## src/rtl/gesture_power_ctrl.sv

```systemverilog
// Two-hand gesture power controller for the hood.
// Left then right powers on, right then left powers off, the key toggles.
module gesture_power_ctrl (
    input  logic        clk,
    input  logic        rst,
    input  logic [29:0] gesture_time,
    input  logic        left_pulse,
    input  logic        right_pulse,
    input  logic        key_pulse,
    output logic        power_status,
    output logic        toggle_pulse,
    output logic        armed,
    output logic [29:0] window_remaining
);

    typedef enum logic [1:0] {
        OFF_IDLE,
        OFF_ARMED,
        ON_IDLE,
        ON_ARMED
    } state_t;

    state_t state;
    logic   ps_q;
    logic   last;

    // A count of 0 or 1 means this is the final cycle of the window.
    assign last = (window_remaining[29:1] == '0);

    always_ff @(posedge clk or negedge rst) begin
        if (!rst) begin
            state            <= OFF_IDLE;
            power_status     <= 1'b0;
            armed            <= 1'b0;
            window_remaining <= '0;
            toggle_pulse     <= 1'b0;
            ps_q             <= 1'b0;
        end else begin
            ps_q         <= power_status;
            toggle_pulse <= power_status ^ ps_q;
            if (key_pulse) begin
                power_status     <= ~power_status;
                armed            <= 1'b0;
                window_remaining <= '0;
                state            <= power_status ? OFF_IDLE : ON_IDLE;
            end else begin
                unique case (state)
                    OFF_IDLE: begin
                        if (left_pulse && !right_pulse) begin
                            state            <= OFF_ARMED;
                            armed            <= 1'b1;
                            window_remaining <= gesture_time;
                        end
                    end
                    OFF_ARMED: begin
                        if (right_pulse) begin
                            state            <= ON_IDLE;
                            power_status     <= 1'b1;
                            armed            <= 1'b0;
                            window_remaining <= '0;
                        end else if (left_pulse) begin
                            window_remaining <= gesture_time;
                        end else if (last) begin
                            state            <= OFF_IDLE;
                            armed            <= 1'b0;
                            window_remaining <= '0;
                        end else begin
                            window_remaining <= window_remaining - 30'd1;
                        end
                    end
                    ON_IDLE: begin
                        if (right_pulse && !left_pulse) begin
                            state            <= ON_ARMED;
                            armed            <= 1'b1;
                            window_remaining <= gesture_time;
                        end
                    end
                    ON_ARMED: begin
                        if (left_pulse) begin
                            state            <= OFF_IDLE;
                            power_status     <= 1'b0;
                            armed            <= 1'b0;
                            window_remaining <= '0;
                        end else if (right_pulse) begin
                            window_remaining <= gesture_time;
                        end else if (last) begin
                            state            <= ON_IDLE;
                            armed            <= 1'b0;
                            window_remaining <= '0;
                        end else begin
                            window_remaining <= window_remaining - 30'd1;
                        end
                    end
                    default: begin
                        state            <= OFF_IDLE;
                        power_status     <= 1'b0;
                        armed            <= 1'b0;
                        window_remaining <= '0;
                    end
                endcase
            end
        end
    end

endmodule

```

## config.mk

```make
export PLATFORM = asap7
export DESIGN_NAME = gesture_power_ctrl
export DESIGN_NICKNAME = d
export VERILOG_FILES = /design/src/rtl/gesture_power_ctrl.sv
export SDC_FILE = /design/constraint.sdc
export NUM_CORES = 1
export LEC_CHECK = 0
export BUFFER_PORTS_ARGS = -buffer_cell BUFx3_ASAP7_75t_R
export CORE_UTILIZATION = 40
export CORNER = BC
export DETAILED_ROUTE_END_ITERATION = 8
export HOLD_SLACK_MARGIN = 3.0
export PLACE_DENSITY = 0.69
export SETUP_SLACK_MARGIN = 20.0
export SYNTH_ARGS = -nofsm -noshare
export SYNTH_HDL_FRONTEND = slang
export SYNTH_SLANG_ARGS = --single-unit
```

## constraint.sdc

```tcl
# times in ps, capacitances in fF
create_clock -name clk -period 273 [get_ports clk]
set_input_delay 27.3 -clock clk [delete_from_list [all_inputs] [get_ports clk]]
set_output_delay 27.3 -clock clk [all_outputs]
set_load 2 [all_outputs]
```

---- Yosys cells after proc, flatten, opt, wreduce, memory -nomap -nowiden ----
Index checks and enable logic that the tools add are counted.
storage, ports and cells
  input bits .............................. 35
  register bits after elaboration ......... 36
  output and inout port bits .............. 33
  word-level logic and storage cells ...... 64
cells by class
  equal/unequal tests ..................... 11
  $add $sub $neg .......................... 1
  muxes and demuxes ....................... 33
  bitwise operators ....................... 2
  reductions and logical operators ........ 11
operators by type and width
  cell                                                                    count
  30-bit two-way mux                                                      8
  30-bit one-hot mux with 4 select lines                                  1
  30-bit by 1-bit subtractor with 30-bit output (second input constant)   1
  29-bit logical NOT                                                      1
  2-bit two-way mux                                                       10
  4-bit != test (second input constant)                                   4
  3-bit != test (second input constant)                                   4
  1-bit two-way mux                                                       11
  2-bit one-hot mux with 4 select lines                                   1
  6-bit AND reduction                                                     1
  2-bit equality test (second input constant)                             2
  1-bit one-hot mux with 4 select lines                                   1
  4-bit AND reduction                                                     1
  3-bit AND reduction                                                     1
  3-bit nonzero test                                                      1
  2-bit by 1-bit equality test with 1-bit output (second input constant)  1
  1-bit logical AND                                                       2
  1-bit logical NOT                                                       2
  2-bit logical NOT                                                       1
  1-bit one-hot mux with 2 select lines                                   1
  2-bit AND reduction                                                     1
  1-bit inverter                                                          1
  1-bit bitwise XOR                                                       1

---- Longest topological paths before layout ----
Gate-level depths: netlist (run 1).
  word-level depth ........................ 6
  gate-level depth with buffers ........... 7
  mapped depth without buffers ............ 5

---- Worst setup path after synthesis (run 1) ----
No wires, ideal clock.
  path kind ............................... register to register
  start point ............................. register window_remaining[16]
  end point ............................... register window_remaining[26]
  required time ........................... 258.3 ps
  library setup time ...................... 14.7 ps
  period minus slack after synthesis ...... 213.5 ps
  data arrival time ....................... 198.8 ps
  path buffers ............................ 1
  setup slack ............................. 59.5 ps
  cell stages (with the launch flop) ...... 7
  cells stage by stage .................... DFFASRHQNx1 AND4x1 BUFx2 AND3x1 AND5x1 AND4x1 AO211x2
on the way
  longest elaborated chain between the ends .. 6
  elaborated cells on any way between the ends .. 9
  those cells by class .................... add/sub: 1; mux: 7; reduce/logical: 1
ends and longest elaborated chain
  what                                                                                 line        source
  start, declared                                                                      13          output logic [29:0] window_remaining
  start signal, assigned                                                               52          window_remaining <= gesture_time;
  start signal, assigned                                                               62          window_remaining <= gesture_time;
  start signal, assigned                                                               68          window_remaining <= window_remaining - 30'd1;
  30-bit by 1-bit subtractor with 30-bit output or 29-bit logical NOT (tied branches)  68, 91, 28
  30-bit two-way mux (*)                                                               63, 86
  30-bit two-way mux, on equally long branches                                         84, 61
  30-bit two-way mux, on equally long branches                                         79, 56
  30-bit one-hot mux with 4 select lines (*)                                           47          unique case (state)
  30-bit two-way mux (*)                                                               41          if (key_pulse) begin
Mark *: on every way between the ends. The rest lies on a longest branch, timed or not.
A chain may end at the register's enable or synchronous reset.

---- Final worst setup path (run 1) ----
  start point ............................. register window_remaining[1]
  end point ............................... register window_remaining[25]
The elaborated chain is that of the path after synthesis.

==> flow_summary.json, run 1 <==
{
  "core_um2": 95.5,
  "synth_top_area_cell": "DFFASRHQNx1",
  "m4_wirelength_um": 115,
  "dp_hpwl_um": 748,
  "min_period_ps": 244,
  "regArea_um2": 13.6,
  "crit_type": "flop to flop",
  "yosys_warnings": 1,
  "start_kind": "flop",
  "initial_utilization": 0.407,
  "fp-row-count": 36,
  "cpMaxStageDelayCell": "AND5x1",
  "hold_viol_final": 0,
  "post_cts_resized": 0,
  "yosys_register_bits": 36,
  "cp_cell_sequence": "AND5x1 -> BUFx3 -> NAND2x1 -> OR5x1 -> NAND2x1 -> AO21x1",
  "cellLeakagePower_nw": 28.0,
  "outcome": "complete, no violations",
  "grt_pass1_vias": 3263,
  "fin_worst_skew_ps": 4.28,
  "required_ps": 300,
  "max-vdd-ir-drop_uv": 4420,
  "drive_gt1_frac": 0.363,
  "period_share": 0.893,
  "gp_congestion": 0.568,
  "dp.cells": 460,
  "cts_tree": "done",
  "route.detailed.vias_per_inst": 7.38,
  "antenna_left": 0,
  "h-tree-depth": 2,
  "syn_area_um2": 38.8,
  "crit_family": "simple AND/OR/NAND/NOR gates",
  "dieWidth_um": 11.9,
  "power_density_nw_per_um2": 15000,
  "synthArstFlopShare": 1.00,
  "worst_slack_ps": 29.3,
  "fmax_mhz": 4100,
  "max_slew.worst_pin.slew_ps": 90.0,
  "synth_flop_cell": "DFFASRHQNx1",
  "rsz0062_at_grt": "no",
  "track_usage": 0.0889,
  "wl_m3_um": 492,
  "cts_buffer_depth": 2,
  "wl_um": 1040,
  "cts_made_buffers": 5,
  "clk_latency_ps": 40,
  "fin_cells": 485,
  "yosys-top-cells-area": "DFFASRHQNx1 (35%), AND4x1 (6.3%), AO32x1 (5.7%), AND3x1 (5.0%), INVx1 (4.7%)",
  "port_buffers": 67,
  "vias": 3580,
  "cpPeakStageDelay_ps": 62,
  "post_drt_wl_per_cell_um": 2.14,
  "worstSetupEndpointType": "flop",
  "clock_sinks": 36,
  "first_pass_iters": 4,
  "final_util": 0.521,
  "synth_top_cell_area_share": 0.351,
  "fin_tns_setup_ps": 0,
  "io_pins": 68,
  "worstPathMaxFanout": 13,
  "nNetsFinal": 447,
  "cp_num_buf_inv": 1,
  "wl_m2_um": 383,
  "min_path_type": "input pin to asynchronous set/reset pin",
  "drt_iter0_drc": 135,
  "avgSynthCellArea_um2": 0.133,
  "clkSlewWorstSetupHoldPaths_ps": 24,
  "diodes": 0,
  "syn2layout_area_growth_pct": 28.2,
  "postSynthCellCount": 293,
  "crit_start": "window_remaining[1]",
  "pre_cts_slack_ps": 31.0,
  "drv_slew": 0,
  "timing.max_cap.violations": 0,
  "crit_top_cell": "NAND2x1",
  "synth_most_common_cell": "INVx1",
  "grt-ovfl-total": 0,
  "fill_cells": 546,
  "slew_headroom": 0.719,
  "multi_input_area_um2": 22.0,
  "drc": 0,
  "cts-root-buf": "BUFx2",
  "die_area_um2": 141,
  "final-setup-viol-count": 0,
  "synth.distinct_cells": 31,
  "regToRegStartpoint": "window_remaining[1]",
  "fp.dieH_um": 11.9,
  "synth_common_cells": "INVx1 (42), DFFASRHQNx1 (36), AND4x1 (24), AND3x1 (22), AO32x1 (19)",
  "cp.arrival_ps": 270,
  "grt_pass1_wl_um": 1580,
  "cts_setup_buffers": 0,
  "grt_max_degree": 37,
  "seq_area_frac_synth": 0.351
}
## placed cells by master, fill, tap and decap left out, types with 5 or more instances in the layout
master,count
AOI21x1,5
AO32x1,19
XNOR2x2,6
AO21x1,14
AO31x2,6
AND4x1,24
BUFx3,76
TIEHIx1,36
OA211x2,6
OR3x1,11
AND2x2,17
AND3x1,22
AO221x1,9
BUFx2,23
DFFASRHQNx1,36
OA21x2,5
INVx1,42
AND5x1,8
AOI22x1,5
NAND2x1,18
NOR2x1,6
## path summary, 6_finish.rpt
kind	to	slack [ps]	cells after the start
worst max register to register	window_remaining[25]	29	6
min in group clk	power_status	6	3
worst max-delay path	window_remaining[25]	29	6
max in group asynchronous	window_remaining[19]	243	2
worst min-delay path	window_remaining[0]	6	2
worst min register to register	toggle_pulse	48	1
## layout make-up
class,count,area share
Clock buffer,8,0.0138
Inverter,42,0.0369
Sequential cell,36,0.274
Timing Repair Buffer,93,0.160
Multi-Input combinational cell,198,0.442
Tie cell,36,0.0316
Tap cell,72,0.0422
## state kept, by name (all words and copies together) (netlist names)
| signal | count |
|---|---|
| power_status | 1 |
| toggle_pulse | 1 |
| armed | 1 |
| state | 2 |
| window_remaining | 30 |
| ps_q | 1 |
## metal layers
layer,vias up,track usage,share of wire
M6,0,0,0
M7,-,0,0
M2,1933,0.208,0.37
M5,0,0.0253,0.044
M3,301,0.181,0.47
M1,1295,-,-
M4,51,0.0192,0.11
## metrics by stage
stage	power, mW	hold slack (ps)	instance area [µm²]
after global placement	0.618	40.0	47.8
after detailed placement	0.620	40.3	47.8
final	0.747	5.66	49.8
after global routing	0.771	5.36	49.8
after floorplan	0.533	10.4	40.4
after CTS	0.742	4.29	49.7
## what timing repair did
item,CTS,global route
setup endpoints to repair,0,6
hold buffers,16,0
endpoints found under the hold margin,51,0
## logic make-up (layout without fill, tap and decap cells)
group | after synthesis | after routing | synth area share
simple gates | 116 | 116 | 0.287
compound gates | 72 | 73 | 0.240
fa+ha+maj | 1 | 1 | 0.00338
xor+xnor | 8 | 8 | 0.0330
flops | 36 | 36 | 0.351
buf+inv | 59 | 143 | 0.0841
other cells | 1 | 36 | 0.00113
## power by group
| part | total (mW) | internal, mW | switching (mW) |
|---|---|---|---|
| Combinational | 0.431 | 0.210 | 0.221 |
| Clock | 0.119 | 0.0504 | 0.0682 |
| Sequential | 0.197 | 0.166 | 0.0308 |
| Total | 0.747 | 0.427 | 0.320 |
Power figures use the tool's default switching activity.
==> run 2, diff against run 1 <==
--- a/config.mk
+++ b/config.mk
@@ -10,7 +10,7 @@
 export CORNER = BC
 export DETAILED_ROUTE_END_ITERATION = 8
 export HOLD_SLACK_MARGIN = 3.0
-export PLACE_DENSITY = 0.69
+export PLACE_DENSITY = 0.72
 export SETUP_SLACK_MARGIN = 20.0
 export SYNTH_ARGS = -nofsm -noshare
 export SYNTH_HDL_FRONTEND = slang
==> flow_summary.json, run 2 (synthesis gave the netlist of run 1 again) <==
{
  "antenna_left": 0,
  "top_regs": "window_remaining: 30 flops, state: 2 flops",
  "required_ps": 300,
  "final_common_cell": "BUFx3",
  "clock_sinks": 36,
  "final-setup-viol-count": 0,
  "post_drt_wl_per_cell_um": 2.02,
  "period_share": 0.894,
  "outcome": "complete, no violations",
  "fin_worst_skew_ps": 3.84,
  "nNetsFinal": 449,
  "die_area_um2": 141,
  "crit_family": "simple AND/OR/NAND/NOR gates",
  "regMostFlops": "window_remaining",
  "worstPathMaxFanout": 12,
  "cts_made_buffers": 5,
  "initial_utilization": 0.407,
  "min_path_type": "input pin to asynchronous set/reset pin",
  "seq_power_share": 0.249,
  "p_total_mw": 0.784,
  "placed_cell_area_um2": 48.1,
  "grt_pass1_vias": 3231,
  "wl_um": 983,
  "fmax_mhz": 4100,
  "cts_buffer_depth": 2,
  "power.switching_mw": 0.317,
  "grt_pass1_wl_um": 1560,
  "final_util": 0.526,
  "drv_slew": 0,
  "max-vdd-ir-drop_uv": 3690,
  "slew_headroom": 0.687,
  "port_buffers": 67,
  "p_sw_frac": 0.404,
  "fp-row-count": 36,
  "final_cell_mix": "BUFx3 (79), INVx1 (42), DFFASRHQNx1 (36), TIEHIx1 (36), AND4x1 (24)",
  "start_kind": "flop",
  "clkSlewWorstSetupHoldPaths_ps": 26,
  "hold_viol_final": 0,
  "dp_hpwl_um": 731,
  "core_um2": 95.5,
  "worstSetupEndpointType": "flop",
  "cp.arrival_ps": 271,
  "drt_iter0_drc": 150,
  "crit_type": "flop to flop",
  "h-tree-depth": 2,
  "dieWidth_um": 11.9,
  "timing.max_cap.violations": 0,
  "p_clk_frac": 0.205,
  "cts_setup_buffers": 0,
  "route.detailed.vias_per_inst": 7.25,
  "grt-ovfl-total": 0,
  "io_pins": 68,
  "rsz0062_at_grt": "no",
  "track_usage": 0.0863,
  "cts_tree": "done",
  "drc": 0,
  "cp_cell_sequence": "AND5x1 -> AND3x1 -> AND5x1 -> AO31x2 -> AO21x1",
  "vias": 3529,
  "clk_latency_ps": 39,
  "fin_area_um2": 50.3,
  "largest_reg_flops": 30,
  "comb_power_share": 0.545,
  "cellLeakagePower_nw": 28.7,
  "power_density_nw_per_um2": 15600,
  "fp.dieH_um": 11.9,
  "drive_gt1_frac": 0.369,
  "cpMaxStageDelayCell": "DFFASRHQNx1",
  "cp_num_buf_inv": 0,
  "syn2layout_area_growth_pct": 29.4,
  "intPower_mw": 0.467,
  "diodes": 0,
  "max_slew.worst_pin.slew_ps": 100,
  "first_pass_iters": 4,
  "fin_tns_setup_ps": 0,
  "cpPeakStageDelay_ps": 61,
  "grt_max_degree": 37,
  "crit_top_cell": "AND5x1",
  "min_period_ps": 244,
  "gp_congestion": 0.561,
  "cts-root-buf": "BUFx2"
}
[run 2: cell count changes in the layout (fill, tap and decap cells not counted), sizes merged]
cell	delta
BUF	+3
AOI21	-1
[run 2: final timing paths]
| path | start | to | slack, ps | cells past startpoint |
|---|---|---|---|---|
| min in group clk | key_pulse | state[1] | 4 | 3 |
| worst max register to register | window_remaining[1] | window_remaining[28] | 29 | 5 |
| worst min-delay path | rst | window_remaining[3] | 0.5 | 2 |
| worst max-delay path | window_remaining[1] | window_remaining[28] | 29 | 5 |
| worst min register to register | power_status | ps_q | 48 | 1 |
| max in group asynchronous | rst | state[0] | 242 | 2 |
[run 2: per-layer routing]
metal / GRT usage / routed length, µm / up-vias / share of wire
M1: - / - / 1297 / -
M3: 0.166 / 465 / 283 / 0.47
M2: 0.214 / 370 / 1909 / 0.38
M4: 0.0233 / 113 / 40 / 0.11
M6: 0 / 0 / 0 / 0
M5: 0.0199 / 33 / 0 / 0.034
M7: 0 / 0 / - / 0
[run 2: worst reg2reg max path: cells and delay by family (launching register included)]
kind | cells | stage delay, ps
simple gates | 3 | 144
flops | 1 | 61
compound gates | 2 | 28
[run 2: per-stage QoR]
| stage | worst slack, ps | instances | hold WS, ps |
|---|---|---|---|
| global placement | 38.8 | 463 | 40.0 |
| detailed placement | 35.3 | 463 | 40.4 |
| global route | 22.1 | 487 | 3.58 |
| finish | 28.9 | 487 | 0.542 |
| CTS | 31.2 | 487 | 4.09 |
| floorplan | 59.5 | 328 | 10.4 |
[run 2: power groups by stage]
stage,Clock [mW],Sequential [mW],Combinational [mW]
after global placement,0,0.199,0.417
after global routing,0.167,0.197,0.443
after floorplan,0,0.197,0.335
after detailed placement,0,0.199,0.419
final,0.161,0.196,0.428
after CTS,0.162,0.195,0.425
[run 2: final cells by class]
type | instances | area, µm²
Clock buffer | 8 | 1.01
Fill cell | 525 | 45.3
Inverter | 42 | 1.84
Multi-Input combinational cell | 197 | 21.9
Sequential cell | 36 | 13.6
Tap cell | 72 | 2.10
Tie cell | 36 | 1.57
Timing Repair Buffer | 96 | 8.22
[run 2: what timing repair did]
item | in CTS | in global routing
endpoints found under the hold margin | 51 | 0
hold buffers | 16 | 0
gates resized for setup | 0 | 0
